--- config.mk ---
export PLATFORM = ihp-sg13g2
export DESIGN_NAME = transport_link_arbiter
export DESIGN_NICKNAME = d
export VERILOG_FILES = /design/src/rtl/transport_link_arbiter.sv
export SDC_FILE = /design/constraint.sdc
export NUM_CORES = 1
export LEC_CHECK = 0
export ABC_AREA = 0
export BUFFER_PORTS_ARGS = -buffer_cell sg13g2_buf_2
export CAP_MARGIN = 0
export CORE_AREA = 20 20 107 110
export CTS_BUF_LIST = sg13g2_buf_4 sg13g2_buf_8 sg13g2_buf_16
export DETAILED_ROUTE_END_ITERATION = 10
export DIE_AREA = 0 0 127 130
export PLACE_DENSITY = 0.81
export SETUP_SLACK_MARGIN = 0.05
export SLEW_MARGIN = 20
export SYNTH_ARGS = -nofsm -noshare
export SYNTH_HDL_FRONTEND = slang
export SYNTH_SLANG_ARGS = --single-unit
--- constraint.sdc ---
create_clock -name clk -period 1.4 [get_ports clk]
set_input_delay 0.07 -clock clk [delete_from_list [all_inputs] [get_ports clk]]
set_output_delay 0.07 -clock clk [all_outputs]
set_load 0.02 [all_outputs]
--- src/rtl/transport_link_arbiter.sv ---
// Shares one transportSend port between two requesters: word-at-a-time issue paced on tx_busy,
// burst-limited round robin, control words preempting audio at word boundaries.
module transport_link_arbiter #(
  parameter int unsigned MAX_BURST  = 4,
  parameter logic [1:0]  AUDIO_CMD  = 2'b11,
  parameter int unsigned GAP_CYCLES = 1
) (
  input  logic        clk,
  input  logic        reset,
  input  logic        req0_valid,
  input  logic [1:0]  req0_cmd,
  input  logic [15:0] req0_data,
  output logic        req0_ready,
  input  logic        req1_valid,
  input  logic [1:0]  req1_cmd,
  input  logic [15:0] req1_data,
  output logic        req1_ready,
  output logic [1:0]  tx_cmd,
  output logic [15:0] tx_data,
  input  logic        tx_busy,
  output logic        owner,
  output logic [7:0]  burst_cnt,
  output logic        drop_err
);

  localparam logic [2:0] StIdle     = 3'd0;
  localparam logic [2:0] StIssue    = 3'd1;
  localparam logic [2:0] StWaitBusy = 3'd2;
  localparam logic [2:0] StWaitDone = 3'd3;
  localparam logic [2:0] StGap      = 3'd4;

  localparam logic [2:0] StAfterTx = (GAP_CYCLES == 0) ? StIdle : StGap;

  logic [2:0]  stateQ, stateD;
  logic [1:0]  waitCntQ, waitCntD;
  logic [3:0]  gapCntQ, gapCntD;
  logic        ownerQ, ownerD;
  logic [7:0]  burstQ, burstD;
  logic [1:0]  txCmdQ, txCmdD;
  logic [15:0] txDataQ, txDataD;
  logic        ready0Q, ready0D;
  logic        ready1Q, ready1D;
  logic        dropErrQ, dropErrD;

  // A requester whose ready is pulsing this cycle still shows its old word; ignore it.
  logic elig0, elig1;
  logic drop0, drop1;
  logic legal0, legal1;
  logic ctrl0, ctrl1;
  logic ownerLegal, otherLegal, burstOpen;
  logic sel;

  assign elig0  = req0_valid && !ready0Q;
  assign elig1  = req1_valid && !ready1Q;
  assign drop0  = elig0 && (req0_cmd == 2'b00);
  assign drop1  = elig1 && (req1_cmd == 2'b00);
  assign legal0 = elig0 && (req0_cmd != 2'b00);
  assign legal1 = elig1 && (req1_cmd != 2'b00);
  assign ctrl0  = legal0 && (req0_cmd != AUDIO_CMD);
  assign ctrl1  = legal1 && (req1_cmd != AUDIO_CMD);

  assign ownerLegal = ownerQ ? legal1 : legal0;
  assign otherLegal = ownerQ ? legal0 : legal1;
  // burst_cnt==0 means no burst in progress, so the reset owner=1 hands the first tie to req0.
  assign burstOpen  = (burstQ != 8'd0) && (32'(burstQ) < MAX_BURST);

  always_comb begin
    sel = ~ownerQ;
    if (ctrl0 ^ ctrl1) begin
      sel = ctrl1;
    end else if (ctrl0 && ctrl1) begin
      sel = ~ownerQ;
    end else if (ownerLegal && (burstOpen || !otherLegal)) begin
      sel = ownerQ;
    end else begin
      sel = ~ownerQ;
    end
  end

  always_comb begin
    stateD   = stateQ;
    waitCntD = waitCntQ;
    gapCntD  = gapCntQ;
    ownerD   = ownerQ;
    burstD   = burstQ;
    txCmdD   = 2'b00;
    txDataD  = txDataQ;
    ready0D  = 1'b0;
    ready1D  = 1'b0;
    dropErrD = dropErrQ;
    case (stateQ)
      StIdle: begin
        if (drop0 || drop1) begin
          dropErrD = 1'b1;
          if (drop0) begin
            ready0D = 1'b1;
          end else begin
            ready1D = 1'b1;
          end
        end else if (!tx_busy && (legal0 || legal1)) begin
          stateD  = StIssue;
          txCmdD  = sel ? req1_cmd : req0_cmd;
          txDataD = sel ? req1_data : req0_data;
          ready0D = ~sel;
          ready1D = sel;
          if (sel != ownerQ) begin
            ownerD = sel;
            burstD = 8'd1;
          end else if (burstQ != 8'hFF) begin
            burstD = burstQ + 8'd1;
          end
        end
      end
      StIssue: begin
        stateD   = StWaitBusy;
        waitCntD = 2'd0;
      end
      StWaitBusy: begin
        if (tx_busy) begin
          stateD = StWaitDone;
        end else if (waitCntQ == 2'd3) begin
          // transportSend never went busy; treat the word as accepted.
          stateD  = StAfterTx;
          gapCntD = 4'd0;
        end else begin
          waitCntD = waitCntQ + 2'd1;
        end
      end
      StWaitDone: begin
        if (!tx_busy) begin
          stateD  = StAfterTx;
          gapCntD = 4'd0;
        end
      end
      StGap: begin
        if (32'(gapCntQ) == GAP_CYCLES - 1) begin
          stateD = StIdle;
        end else begin
          gapCntD = gapCntQ + 4'd1;
        end
      end
      default: stateD = StIdle;
    endcase
  end

  always_ff @(posedge clk) begin
    if (reset) begin
      stateQ   <= StIdle;
      waitCntQ <= 2'd0;
      gapCntQ  <= 4'd0;
      ownerQ   <= 1'b1;
      burstQ   <= 8'd0;
      txCmdQ   <= 2'b00;
      txDataQ  <= 16'd0;
      ready0Q  <= 1'b0;
      ready1Q  <= 1'b0;
      dropErrQ <= 1'b0;
    end else begin
      stateQ   <= stateD;
      waitCntQ <= waitCntD;
      gapCntQ  <= gapCntD;
      ownerQ   <= ownerD;
      burstQ   <= burstD;
      txCmdQ   <= txCmdD;
      txDataQ  <= txDataD;
      ready0Q  <= ready0D;
      ready1Q  <= ready1D;
      dropErrQ <= dropErrD;
    end
  end

  assign req0_ready = ready0Q;
  assign req1_ready = ready1Q;
  assign tx_cmd     = txCmdQ;
  assign tx_data    = txDataQ;
  assign owner      = ownerQ;
  assign burst_cnt  = burstQ;
  assign drop_err   = dropErrQ;

endmodule

Word-level counts from Yosys, hierarchy flattened
Cells that the tools add are included.

Register bits after elaboration: 39. Output and inout bits: 30. Word-level logic and storage cells: 106.

$add $sub $neg: 3. Magnitude comparators: 1. Equality and inequality tests: 18. Muxes and demuxes: 30. Bitwise logic cells: 6. Reduce and logical (&&, ||, !) cells: 38.

Operator list (count): 2-bit inequality test, second input constant (10); 3-bit two-way mux (6); 16-bit two-way mux (1); 4-bit two-way mux (4); 8-bit two-way mux (2); 3-bit case mux with 5 select lines (1); 1-bit logical AND (12); 4-bit case mux with 3 select lines (1); 1-bit two-way mux (11); 5-bit AND reduction (2); 8-bit by 1-bit adder with 8-bit output, second input constant (1); 8-bit by 3-bit less-than comparator with 1-bit output, second input constant (1); 8-bit inequality test, second input constant (1); 4-bit AND reduction (2); 2-bit nonzero test (4); 8-bit nonzero test (1); 3-bit by 2-bit == test with 1-bit output, second input constant (2); 2-bit two-way mux (3); 3-bit AND reduction (2); 1-bit NOT (5); 4-bit by 1-bit adder with 4-bit output, second input constant (1); 1-bit zero test (4); 2-bit zero test (2); 4-bit zero test (1); 14 further kinds (16).

Longest topological paths before layout
Gate-level depths: netlist of the first run.

Word-level depth: 13. Gate-level depth with buffers: 8. Depth with buffers taken out: 6.

Least setup slack after synthesis of the first run
OpenSTA, ideal clock, no wires.

Path type: flip-flop to flip-flop. Start: register burstQ[4] (netlist: burst_cnt[4]). End: register txDataQ[10] (netlist: tx_data[10]). Setup time: 120 ps. Arrival: 1160 ps. Required time: 1280 ps. Slack: 121 ps. Stages on the path, launching flop included: 9. Buffers on the path: 2. Period minus slack after synthesis: 1279 ps. Path through: dfrbpq_1 > nor4_1 > nand3_1 > nand3b_1 > and4_1 > buf_2 > buf_2 > nand3_1 > nand3_1.

Word-level cells in the longest chain between the ends: 8. Elaborated cells between the ends (all ways): 9.

Ends and longest elaborated chain: start: declaration (RTL line 38) `logic [7:0] burstQ, burstD;`; start signal: assignment (RTL line 163) `burstQ <= burstD;`; 8-bit by 3-bit less-than comparator with 1-bit output / 8-bit nonzero test (equally long branches) (RTL line 65) `assign burstOpen = (burstQ != 8'd0) && (32'(burstQ) < MAX_BURST);`; 1-bit logical AND (*) (RTL line 65); 1-bit logical OR (*) (RTL line 73) `end else if (ownerLegal && (burstOpen || !otherLegal)) begin`; 1-bit logical AND (*) (RTL line 73); 1-bit two-way mux (*) (RTL line 73); 1-bit two-way mux (*) (RTL line 71) `end else if (ctrl0 && ctrl1) begin`; 1-bit two-way mux (*) (RTL line 69) `if (ctrl0 ^ ctrl1) begin`; 16-bit two-way mux (*) (RTL line 103) `txDataD = sel ? req1_data : req0_data;`; end signal: assignment (RTL line 165) `txDataQ <= txDataD;`; end: declaration (RTL line 40) `logic [15:0] txDataQ, txDataD;`.

Every way passes the cells marked *; elsewhere a longest branch is shown, timed or not. A chain may end at the register's enable or synchronous reset.

Worst setup path in the final report of the first run
Start: register ready1Q (netlist: req1_ready). End: register burstQ[6] (netlist: burst_cnt[6]).

Word-level cells in the longest chain between the ends: 13. Elaborated cells between the ends (all ways): 23.

Ends and longest elaborated chain: start: declaration (RTL line 42) `logic ready1Q, ready1D;`; start signal: assignment (RTL line 167) `ready1Q <= ready1D;`; 1-bit zero test (*) (RTL line 54) `assign elig1 = req1_valid && !ready1Q;`; 1-bit logical AND (*) (RTL line 54); 1-bit logical AND (RTL line 58) `assign legal1 = elig1 && (req1_cmd != 2'b00);`; 1-bit two-way mux (RTL line 63) `assign otherLegal = ownerQ ? legal0 : legal1;`; 1-bit zero test (RTL line 73); 1-bit logical OR (RTL line 73); 1-bit logical AND (RTL line 73); 1-bit two-way mux (RTL line 73); 1-bit two-way mux (RTL line 71); 1-bit two-way mux (RTL line 69); 1-bit inequality test (RTL line 106) `if (sel != ownerQ) begin`; 2-bit nonzero test (no line); 4-bit AND reduction (no line).

Marked as above.

==> impl_metrics.toml, run 1 <==
[timing]
post-route-min-period_ns = 1.29
slew_violations = 0
hold_violations = 0
period_share_pct = 92.0
final.setup.tns_ns = 0
rsz0062_at_grt = "yes"
slew_headroom_pct = 89.1
drv_fanout = 0
setup_violations = 0
skew_ns = 0.00510
max_freq_mhz = 776
tightest_slew_ns = 0.273

[global_routing]
grt_usage_pct = 6.69
antenna_found_initial = 0
grt_max_degree = 9
overflow = 0
grt_pass1_wl_mm = 12.3
grt_pass1_vias = 2035

[drt]
dr_wl_metal4_um = 271
via_per_inst = 5.31
dr_total_vias = 2016
drt_pre_antenna_iters = 4
drtIter0Drc = 90
metal3_length_mm = 3.48
remaining_drc_errors = 0
wl_per_cell_um = 21.8
drtAntennaViolNets = 0
wl_metal2_mm = 4.55
wl_mm = 8.29

[placed_design]
io_buffer_count = 70
dp_hpwl_mm = 6.67
gp_congestion = 0.523

[critical_path]
cp.arrival_ns = 1.39
r2r-start = "req1_ready"
crit_start = "req1_ready"
max_stage_delay_ns = 0.23
worstPathCellList = "nand2b_1 -> nand3_1 -> a221oi_1 -> buf_2 -> and4_2 -> and4_1 -> nor3_1"
crit_type = "flop to flop"
crit_path_start_kind = "flop"
r2r_cells = 7
worst_setup_path_end_kind = "flop"
crit_fanout = 5
cp.required_ns = 1.50
cpMaxStageDelayCell = "a221oi_1"

[clocking]
cts_buffers = 9
ctsHoldBuffers = 0
cts_tree = "built"
cts_buffer_depth = 2
clock-sinks = 39
cts-root-buf = "buf_4"
clk_latency_ns = 0.22
htree_levels = 3
clkTransAtPathRegs_ns = 0.04

[final_layout]
mostFrequentLayoutCells = "79 x buf_2, 54 x nand3_1, 39 x tiehi, 36 x dfrbpq_1, 23 x nand2_1"
antennaDiodeCount = 0
nNetsFinal = 422
final_common_cell = "buf_2"
final_util_pct = 67.9
flow.area_growth_from_synthesis_pct = 30.6
drive_above_1_share_pct = 28.2

[pwr]
switchingPower_mw = 0.457
powerDensity_mw_per_mm2 = 475
combPwrFrac_pct = 14.1
ir_drop_mv = 5.10
swShare_pct = 18.9
p_int_mw = 1.97
pwr-share-seq_pct = 66.1
clkPwrFrac_pct = 19.8
p_leak_nw = 176

[floorplanning]
ioPinCount = 71
initial_core_util_pct = 52.0
die_w_um = 127
fp.coreArea_mm2 = 0.00751
rows = 23
nWellTaps = 0
fp.dieArea_mm2 = 0.0165
die_h_um = 130

[min_path]
hold_path_class = "primary input to flop"
worstHoldStart = "reset"
min_path_cells = 2

[logic_synthesis]
yosysUniqueCellTypes = 31
ys.flop_type = "dfrbpq_1"
postSynthAreaPerCell_um2 = 16.0
ys_seq_area_share_pct = 48.9
synth_xor_area_share_pct = 1.49
synth_top_cell_area_share_pct = 48.9
synth-seq-cells = 39
synth.largest_area_cell = "dfrbpq_1"
yosys_warnings = 1
synth.area.top_cells = "dfrbpq_1 49%, nand3_1 13%, nand2_1 4.3%"
synthMuxAreaShare_pct = 1.39
synthCells = 244
synth_comb_area_leader = "simple AND/OR/NAND/NOR gates"
synthesis.area_mm2 = 0.00391
yosys.area_share.simple_pct = 36.6
synth_compound_area_share_pct = 5.89

[run_status]
status = "completed"

[job]
cap_violations = 0
==> state kept, by name (all words and copies together) (netlist names) <==
signal and cells:
tx_cmd 2, req1_ready 1, tx_data 16, waitCntQ 2, owner 1, req0_ready 1, stateQ 3, drop_err 1
gapCntQ 4, burst_cnt 8
==> cells by family after synthesis <==
logic type | count (synthesis)
xor+xnor | 4
simple gates | 155
compound gates | 23
buf+inv | 19
mux | 3
flops | 39
other cells | 1
==> area by class of cell <==
type                       instances  area [um2]
timing repair buffer             100         933
clock buffer                       9         131
clock inverter                     1        5.44
fill                             391        2410
sequential                        39        1920
multi-input combinational        185        1800
tie                               39         283
inverter                           7        38.1
==> routing by layer <==
metal	track usage, %	share of wire [%]	up-vias
Metal5	0	0	-
Metal4	0	3.3	0
Metal3	9.86	42	48
Metal2	17.8	55	843
Metal1	-	-	1125
==> power by group through the flow <==
stage | combinational (mW) | sequential [mW] | clock [mW]
finish | 0.343 | 1.60 | 0.479
global route | 0.376 | 1.61 | 0.539
detailed placement | 0.318 | 1.62 | 0
CTS | 0.320 | 1.60 | 0.496
global placement | 0.313 | 1.62 | 0
floorplan | 0.172 | 1.64 | 0
==> worst max-delay path, delay by kind of cell, from the launching register on <==
| kind | cells | cell delay (ns) |
|---|---|---|
| buffers and inverters | 1 | 0.15 |
| flip-flops | 1 | 0.20 |
| AND/OR/NAND/NOR | 5 | 0.60 |
| AO/OA/AOI/OAI | 1 | 0.23 |
==> per-stage QoR <==
| step | power, mW | area (um2) | std cells | hold slack (ns) | worst slack (ns) |
|---|---|---|---|---|---|
| after floorplan | 1.82 | 4180 | 282 | 0.195 | 0.121 |
| after global placement | 1.93 | 4850 | 363 | 0.262 | 0.102 |
| after detailed placement | 1.94 | 4850 | 363 | 0.250 | 0.0652 |
| after CTS | 2.42 | 4990 | 373 | 0.0189 | 0.0516 |
| after global routing | 2.52 | 5100 | 380 | 0.00303 | 0.0319 |
| final | 2.42 | 5100 | 380 | 0.0274 | 0.112 |
==> cells in the mapped netlist (3+ instances only) <==
cell      instances
buf_8             5
buf_2             5
nand2b_1          3
and3_1            6
nand3_1          54
or2_1             5
mux2_1            3
nor3_1           14
nand4_1           4
nor4_1            3
inv_1             7
dfrbpq_1         39
a21oi_1          11
o21ai_1           6
nand2_1          23
nor2b_1           6
nor2_1           14
and4_1            7
and2_1           11
==> timing repair <==
action,CTS,global route
gates cloned,0,0
setup buffers,0,7
setup endpoints to repair,1,26
resized for setup,1,20
pin swaps,0,6
==> final timing paths <==
kind,end,slack [ns]
worst min register to register,drop_err,0.30
worst min-delay path,burst_cnt[0],0.03
worst max register to register,burst_cnt[6],0.11
worst max-delay path,burst_cnt[6],0.11
No activity file was read; power rests on OpenSTA's default activity.
==> run 2, diff against run 1 <==
--- a/config.mk
+++ b/config.mk
@@ -8,11 +8,13 @@
 export ABC_AREA = 0
 export BUFFER_PORTS_ARGS = -buffer_cell sg13g2_buf_2
 export CAP_MARGIN = 0
-export CORE_AREA = 20 20 107 110
+export CELL_PAD_IN_SITES_DETAIL_PLACEMENT = 2
+export CELL_PAD_IN_SITES_GLOBAL_PLACEMENT = 2
+export CORE_AREA = 20 20 126 129
 export CTS_BUF_LIST = sg13g2_buf_4 sg13g2_buf_8 sg13g2_buf_16
 export DETAILED_ROUTE_END_ITERATION = 10
-export DIE_AREA = 0 0 127 130
-export PLACE_DENSITY = 0.81
+export DIE_AREA = 0 0 146 149
+export PLACE_DENSITY_LB_ADDON = 0.1
 export SETUP_SLACK_MARGIN = 0.05
 export SLEW_MARGIN = 20
 export SYNTH_ARGS = -nofsm -noshare
==> constraint.sdc (replaced) <==
create_clock -name clk -period 1.66 [get_ports clk]
set_input_delay 0.083 -clock clk [delete_from_list [all_inputs] [get_ports clk]]
set_output_delay 0.083 -clock clk [all_outputs]
set_load 0.02 [all_outputs]
==> run 2 against run 1 <==
  * Sequential share of layout area grew 1.4 points
  * Largest cell class unchanged
  * Critical path depth grew 1
  * Non-clock buffer count shrank 14
  * Global-route usage shrank 0.66 points
  * Combinational power shrank 20%
  * Worst setup slack gained 0.073 ns
  * Die area grew 32%
  * Highest routed layer unchanged
  * First-iteration DRC count shrank 14%
  * Flip-flop and latch count is the same
  * Register-to-register slack gained 0.07 ns
  * Total power shrank 15%
  * Clock skew shrank 0.0011 ns
==> impl_metrics.toml, run 2 (synthesis gave the netlist of run 1 again) <==
[final_layout]
final_common_cell = "buf_2"
nFillCells = 769
mostFrequentLayoutCells = "71 x buf_2, 54 x nand3_1, 39 x dfrbpq_1, 39 x tiehi, 23 x nand2_1"
nNetsFinal = 408
drive_above_1_share_pct = 23.8
antennaDiodeCount = 0
largest_reg_flops = 16
flow.area_growth_from_synthesis_pct = 25.6
final_util_pct = 43.9

[floorplanning]
initial_core_util_pct = 35.0
nWellTaps = 0
fp.coreArea_mm2 = 0.0112
die_w_um = 146
die_h_um = 149
rows = 28
ioPinCount = 71
fp.dieArea_mm2 = 0.0218

[clocking]
cts_buffers = 9
clkTransAtPathRegs_ns = 0.04
ctsHoldBuffers = 0
clock-sinks = 39
htree_levels = 3
clk_latency_ns = 0.23
cts_tree = "built"
cts_buffer_depth = 2
cts-root-buf = "buf_4"

[global_routing]
grt_max_degree = 9
grt_pass1_wl_mm = 14.6
grt_usage_pct = 6.04
overflow = 0
grt_pass1_vias = 2223
antenna_found_initial = 0

[placed_design]
gp_congestion = 0.518
dp_hpwl_mm = 7.65
io_buffer_count = 70

[pwr]
p_leak_nw = 402
ir_drop_mv = 5.27
powerDensity_mw_per_mm2 = 418

[critical_path]
crit_type = "flop to flop"
worst_setup_path_end_kind = "flop"
crit_path_start_kind = "flop"
cp.required_ns = 1.77
crit_fanout = 8
cp.arrival_ns = 1.58

[timing]
tightest_slew_ns = 0.340
final.setup.tns_ns = 0
drv_fanout = 0
slew_violations = 0
hold_violations = 0
skew_ns = 0.00403
setup_violations = 0
slew_headroom_pct = 86.4
max_freq_mhz = 678
rsz0062_at_grt = "no"
period_share_pct = 88.9
post-route-min-period_ns = 1.48

[job]
cap_violations = 0

[drt]
via_per_inst = 5.45
drtIter0Drc = 77
remaining_drc_errors = 0
wl_mm = 9.55
dr_total_vias = 1995
drt_pre_antenna_iters = 4
wl_per_cell_um = 26.1
drtAntennaViolNets = 0

[run_status]
status = "completed"

[min_path]
hold_path_class = "primary input to flop"
==> run 2: cell count changes in the layout (fill, tap and decap cells not counted), moves of 3 or more <==
cell and change:
buf_2 -8, dfrbpq_1 +3, dfrbpq_2 -3, buf_8 -3, buf_1 -3
==> run 2: what timing repair did <==
item                       CTS  global route
setup endpoints to repair    0            10
setup buffers                0             0
gates resized for setup      0             2
==> run 2: routing by layer <==
metal / up-vias / GRT usage, % / wire [um]
Metal3: 4 / 9.09 / 4120
Metal5: - / 0 / 0
Metal2: 899 / 16.0 / 5420
Metal1: 1092 / - / -
Metal4: 0 / 0 / 9
==> run 2: path summary, 6_finish.rpt <==
path,from,cells after the start,end,slack (ns)
max reg2reg,req0_ready,8,burst_cnt[1],0.18
min,req1_data[12],3,tx_data[12],0.04
max,req0_ready,8,burst_cnt[1],0.18
min reg2reg,tx_data[15],2,tx_data[15],0.30
==> run 2: through the flow <==
stage	std cells	hold slack [ns]	instance area, um2	setup slack, ns	total power, mW
finish	366	0.0430	4910	0.185	2.05
global route	366	0.0282	4910	0.0523	2.14
CTS	366	0.0368	4910	0.145	2.07
detailed placement	356	0.282	4770	0.166	1.64
global placement	356	0.278	4770	0.189	1.64
floorplan	282	0.208	4180	0.381	1.53
==> run 2: critical path, stage by stage, from the launching register on <==
cell	delay (ns)
dfrbpq_1	0.19
nor2b_1	0.14
nand3_1	0.12
a221oi_1	0.18
buf_1	0.15
and2_1	0.16
buf_1	0.18
and4_1	0.19
nor3_1	0.04
==> run 2: where the power goes <==
group / internal (mW) / switching, mW
Sequential: 1.33 / 0.0212
Clock: 0.201 / 0.227
Combinational: 0.111 / 0.163
Total: 1.64 / 0.411
==> run 2: layout make-up <==
| class | count | area, um2 | area share, % |
|---|---|---|---|
| sequential | 39 | 1910 | 38.9 |
| multi-input combinational | 185 | 1770 | 36.1 |
| timing repair buffer | 86 | 767 | 15.6 |
| tie | 39 | 283 | 5.76 |
| clock buffer | 9 | 131 | 2.66 |
| inverter | 7 | 38.1 | 0.776 |
| clock inverter | 1 | 5.44 | 0.111 |
==> run 3, diff against run 2 <==
--- a/config.mk
+++ b/config.mk
@@ -15,6 +15,7 @@
 export DETAILED_ROUTE_END_ITERATION = 10
 export DIE_AREA = 0 0 146 149
 export PLACE_DENSITY_LB_ADDON = 0.1
+export REMOVE_ABC_BUFFERS = 1
 export SETUP_SLACK_MARGIN = 0.05
 export SLEW_MARGIN = 20
 export SYNTH_ARGS = -nofsm -noshare
==> run 3 against run 2 <==
  * Die area did not move
  * Largest power group unchanged
  * Hold slack got worse by 0.017 ns
  * Register-to-register slack barely moved
  * Sequential power barely moved
  * Largest cell class unchanged
  * Critical path type unchanged
  * Final area did not move
  * Highest routed layer unchanged
==> impl_metrics.toml, run 3 (synthesis gave the netlist of run 1 again) <==
[placed_design]
dp_hpwl_mm = 7.73
io_buffer_count = 70
gp_congestion = 0.528
place_ws_ns = 0.154

[timing]
slew_violations = 0
rsz0062_at_grt = "no"
final.setup.tns_ns = 0
slew_headroom_pct = 87.3
setup_ws_ns = 0.194
skew_ns = 0.00791
period_share_pct = 88.3
tightest_slew_ns = 0.319
drv_fanout = 0
hold_violations = 0
setup_violations = 0
max_freq_mhz = 682
post-route-min-period_ns = 1.47

[pwr]
combPwrFrac_pct = 13.3
clkPwrFrac_pct = 20.5
ir_drop_mv = 5.39
switchingPower_mw = 0.402
p_int_mw = 1.64
pwr-share-seq_pct = 66.2
powerDensity_mw_per_mm2 = 416
swShare_pct = 19.7
p_leak_nw = 402

[clocking]
clkTransAtPathRegs_ns = 0.05
clk_latency_ns = 0.24
htree_levels = 3
cts_buffer_depth = 2
cts_buffers = 9
cts-root-buf = "buf_4"
clock-sinks = 39
cts_tree = "built"

[global_routing]
grt_usage_pct = 6.15
grt_max_degree = 9
grt_pass1_wl_mm = 14.8
grt_pass1_vias = 2214
antenna_found_initial = 0
overflow = 0

[final_layout]
flow.area_growth_from_synthesis_pct = 25.6
final_common_cell = "buf_2"
nFillCells = 765
nNetsFinal = 409
antennaDiodeCount = 0
mostFrequentLayoutCells = "71 x buf_2, 54 x nand3_1, 39 x dfrbpq_1, 39 x tiehi, 23 x nand2_1"
drive_above_1_share_pct = 23.2
largest_reg_flops = 16

[floorplanning]
initial_core_util_pct = 35.0
fp.coreArea_mm2 = 0.0112
die_h_um = 149
rows = 28
die_w_um = 146
ioPinCount = 71
fp.dieArea_mm2 = 0.0218
nWellTaps = 0

[drt]
drt_pre_antenna_iters = 4
dr_total_vias = 2032
wl_mm = 9.59
dr_wl_metal4_um = 116
drtAntennaViolNets = 0
remaining_drc_errors = 0
via_per_inst = 5.54
wl_metal2_mm = 5.43
metal3_length_mm = 4.05
wl_per_cell_um = 26.1
drtIter0Drc = 99

[critical_path]
cp.required_ns = 1.77
reg2reg_to = "tx_data[15]"
reg2reg_setup_slack_ns = 0.19
worst_setup_path_end_kind = "flop"
r2r_cells = 7
crit_type = "flop to flop"
r2r-start = "burst_cnt[4]"
cp.arrival_ns = 1.57
crit_fanout = 8
crit_path_start_kind = "flop"

[job]
cap_violations = 0

[min_path]
hold_path_class = "primary input to flop"
min_path_cells = 2
worstHoldStart = "reset"
whs_endpoint = "drop_err"

[run_status]
status = "completed"
==> run 3: changes by cell type in the layout (fill, tap and decap cells not counted) <==
cell and delta:
buf_4 -1, buf_1 +2, and3_2 -1, and3_1 +1
==> run 3: stage by stage <==
stage / util (%) / power (mW) / hold slack [ns] / instances / cell area, um2
after floorplan: - / 1.50 / 0.136 / 270 / 4010
after global placement: 42.6 / 1.63 / 0.274 / 356 / 4760
after detailed placement: 42.6 / 1.64 / 0.273 / 356 / 4760
after CTS: 43.8 / 2.06 / 0.0291 / 366 / 4890
after global routing: 43.9 / 2.12 / 0.0283 / 367 / 4910
final: 43.9 / 2.04 / 0.0255 / 367 / 4910
==> run 3: timing repair <==
item                       CTS  global route
gates resized for setup      0             1
setup buffers                0             1
setup endpoints to repair    0            10
hold buffers                 0             0
==> run 3: how the worst max path moves through the flow <==
stage,slack [ns],end,cells after the start,from
after floorplan,0.09,owner,6,burst_cnt[4]
after detailed placement,0.15,tx_data[15],7,burst_cnt[4]
final,0.19,tx_data[15],7,burst_cnt[4]
after global routing,0.06,tx_data[15],7,req1_ready
after global placement,0.24,tx_data[2],7,burst_cnt[5]
after CTS,0.13,tx_data[15],7,burst_cnt[4]
==> run 3: layout make-up <==
cell class,count,area (um2),area share [%]
clock buffer,9,131,2.66
clock inverter,1,5.44,0.111
inverter,7,38.1,0.776
multi-input combinational,185,1770,36.1
sequential,39,1910,38.9
tie,39,283,5.76
timing repair buffer,87,767,15.6
==> run 3: per-layer routing <==
layer   vias up  GRT usage (%)  part of all wire, %
Metal1     1099              -                    -
Metal2      907           16.8                   57
Metal3       26           8.90                   42
Metal4        0              0                  1.2
Metal5        -              0                    0
==> run 3: power by group through the flow <==
stage               Sequential [mW]  Clock (mW)  Combinational (mW)
floorplan                      1.39           0               0.118
global placement               1.36           0               0.266
detailed placement             1.37           0               0.271
CTS                            1.35       0.433               0.272
global route                   1.35       0.466               0.304
finish                         1.35       0.418               0.272
==> run 3: worst max-delay path, stage by stage (launching register included) <==
cell and delay, ns:
dfrbpq_1 0.22, nor4_1 0.21, nand3_1 0.15, nand3b_1 0.10
and4_1 0.30, buf_2 0.19, nand3_1 0.10, nand3_1 0.07
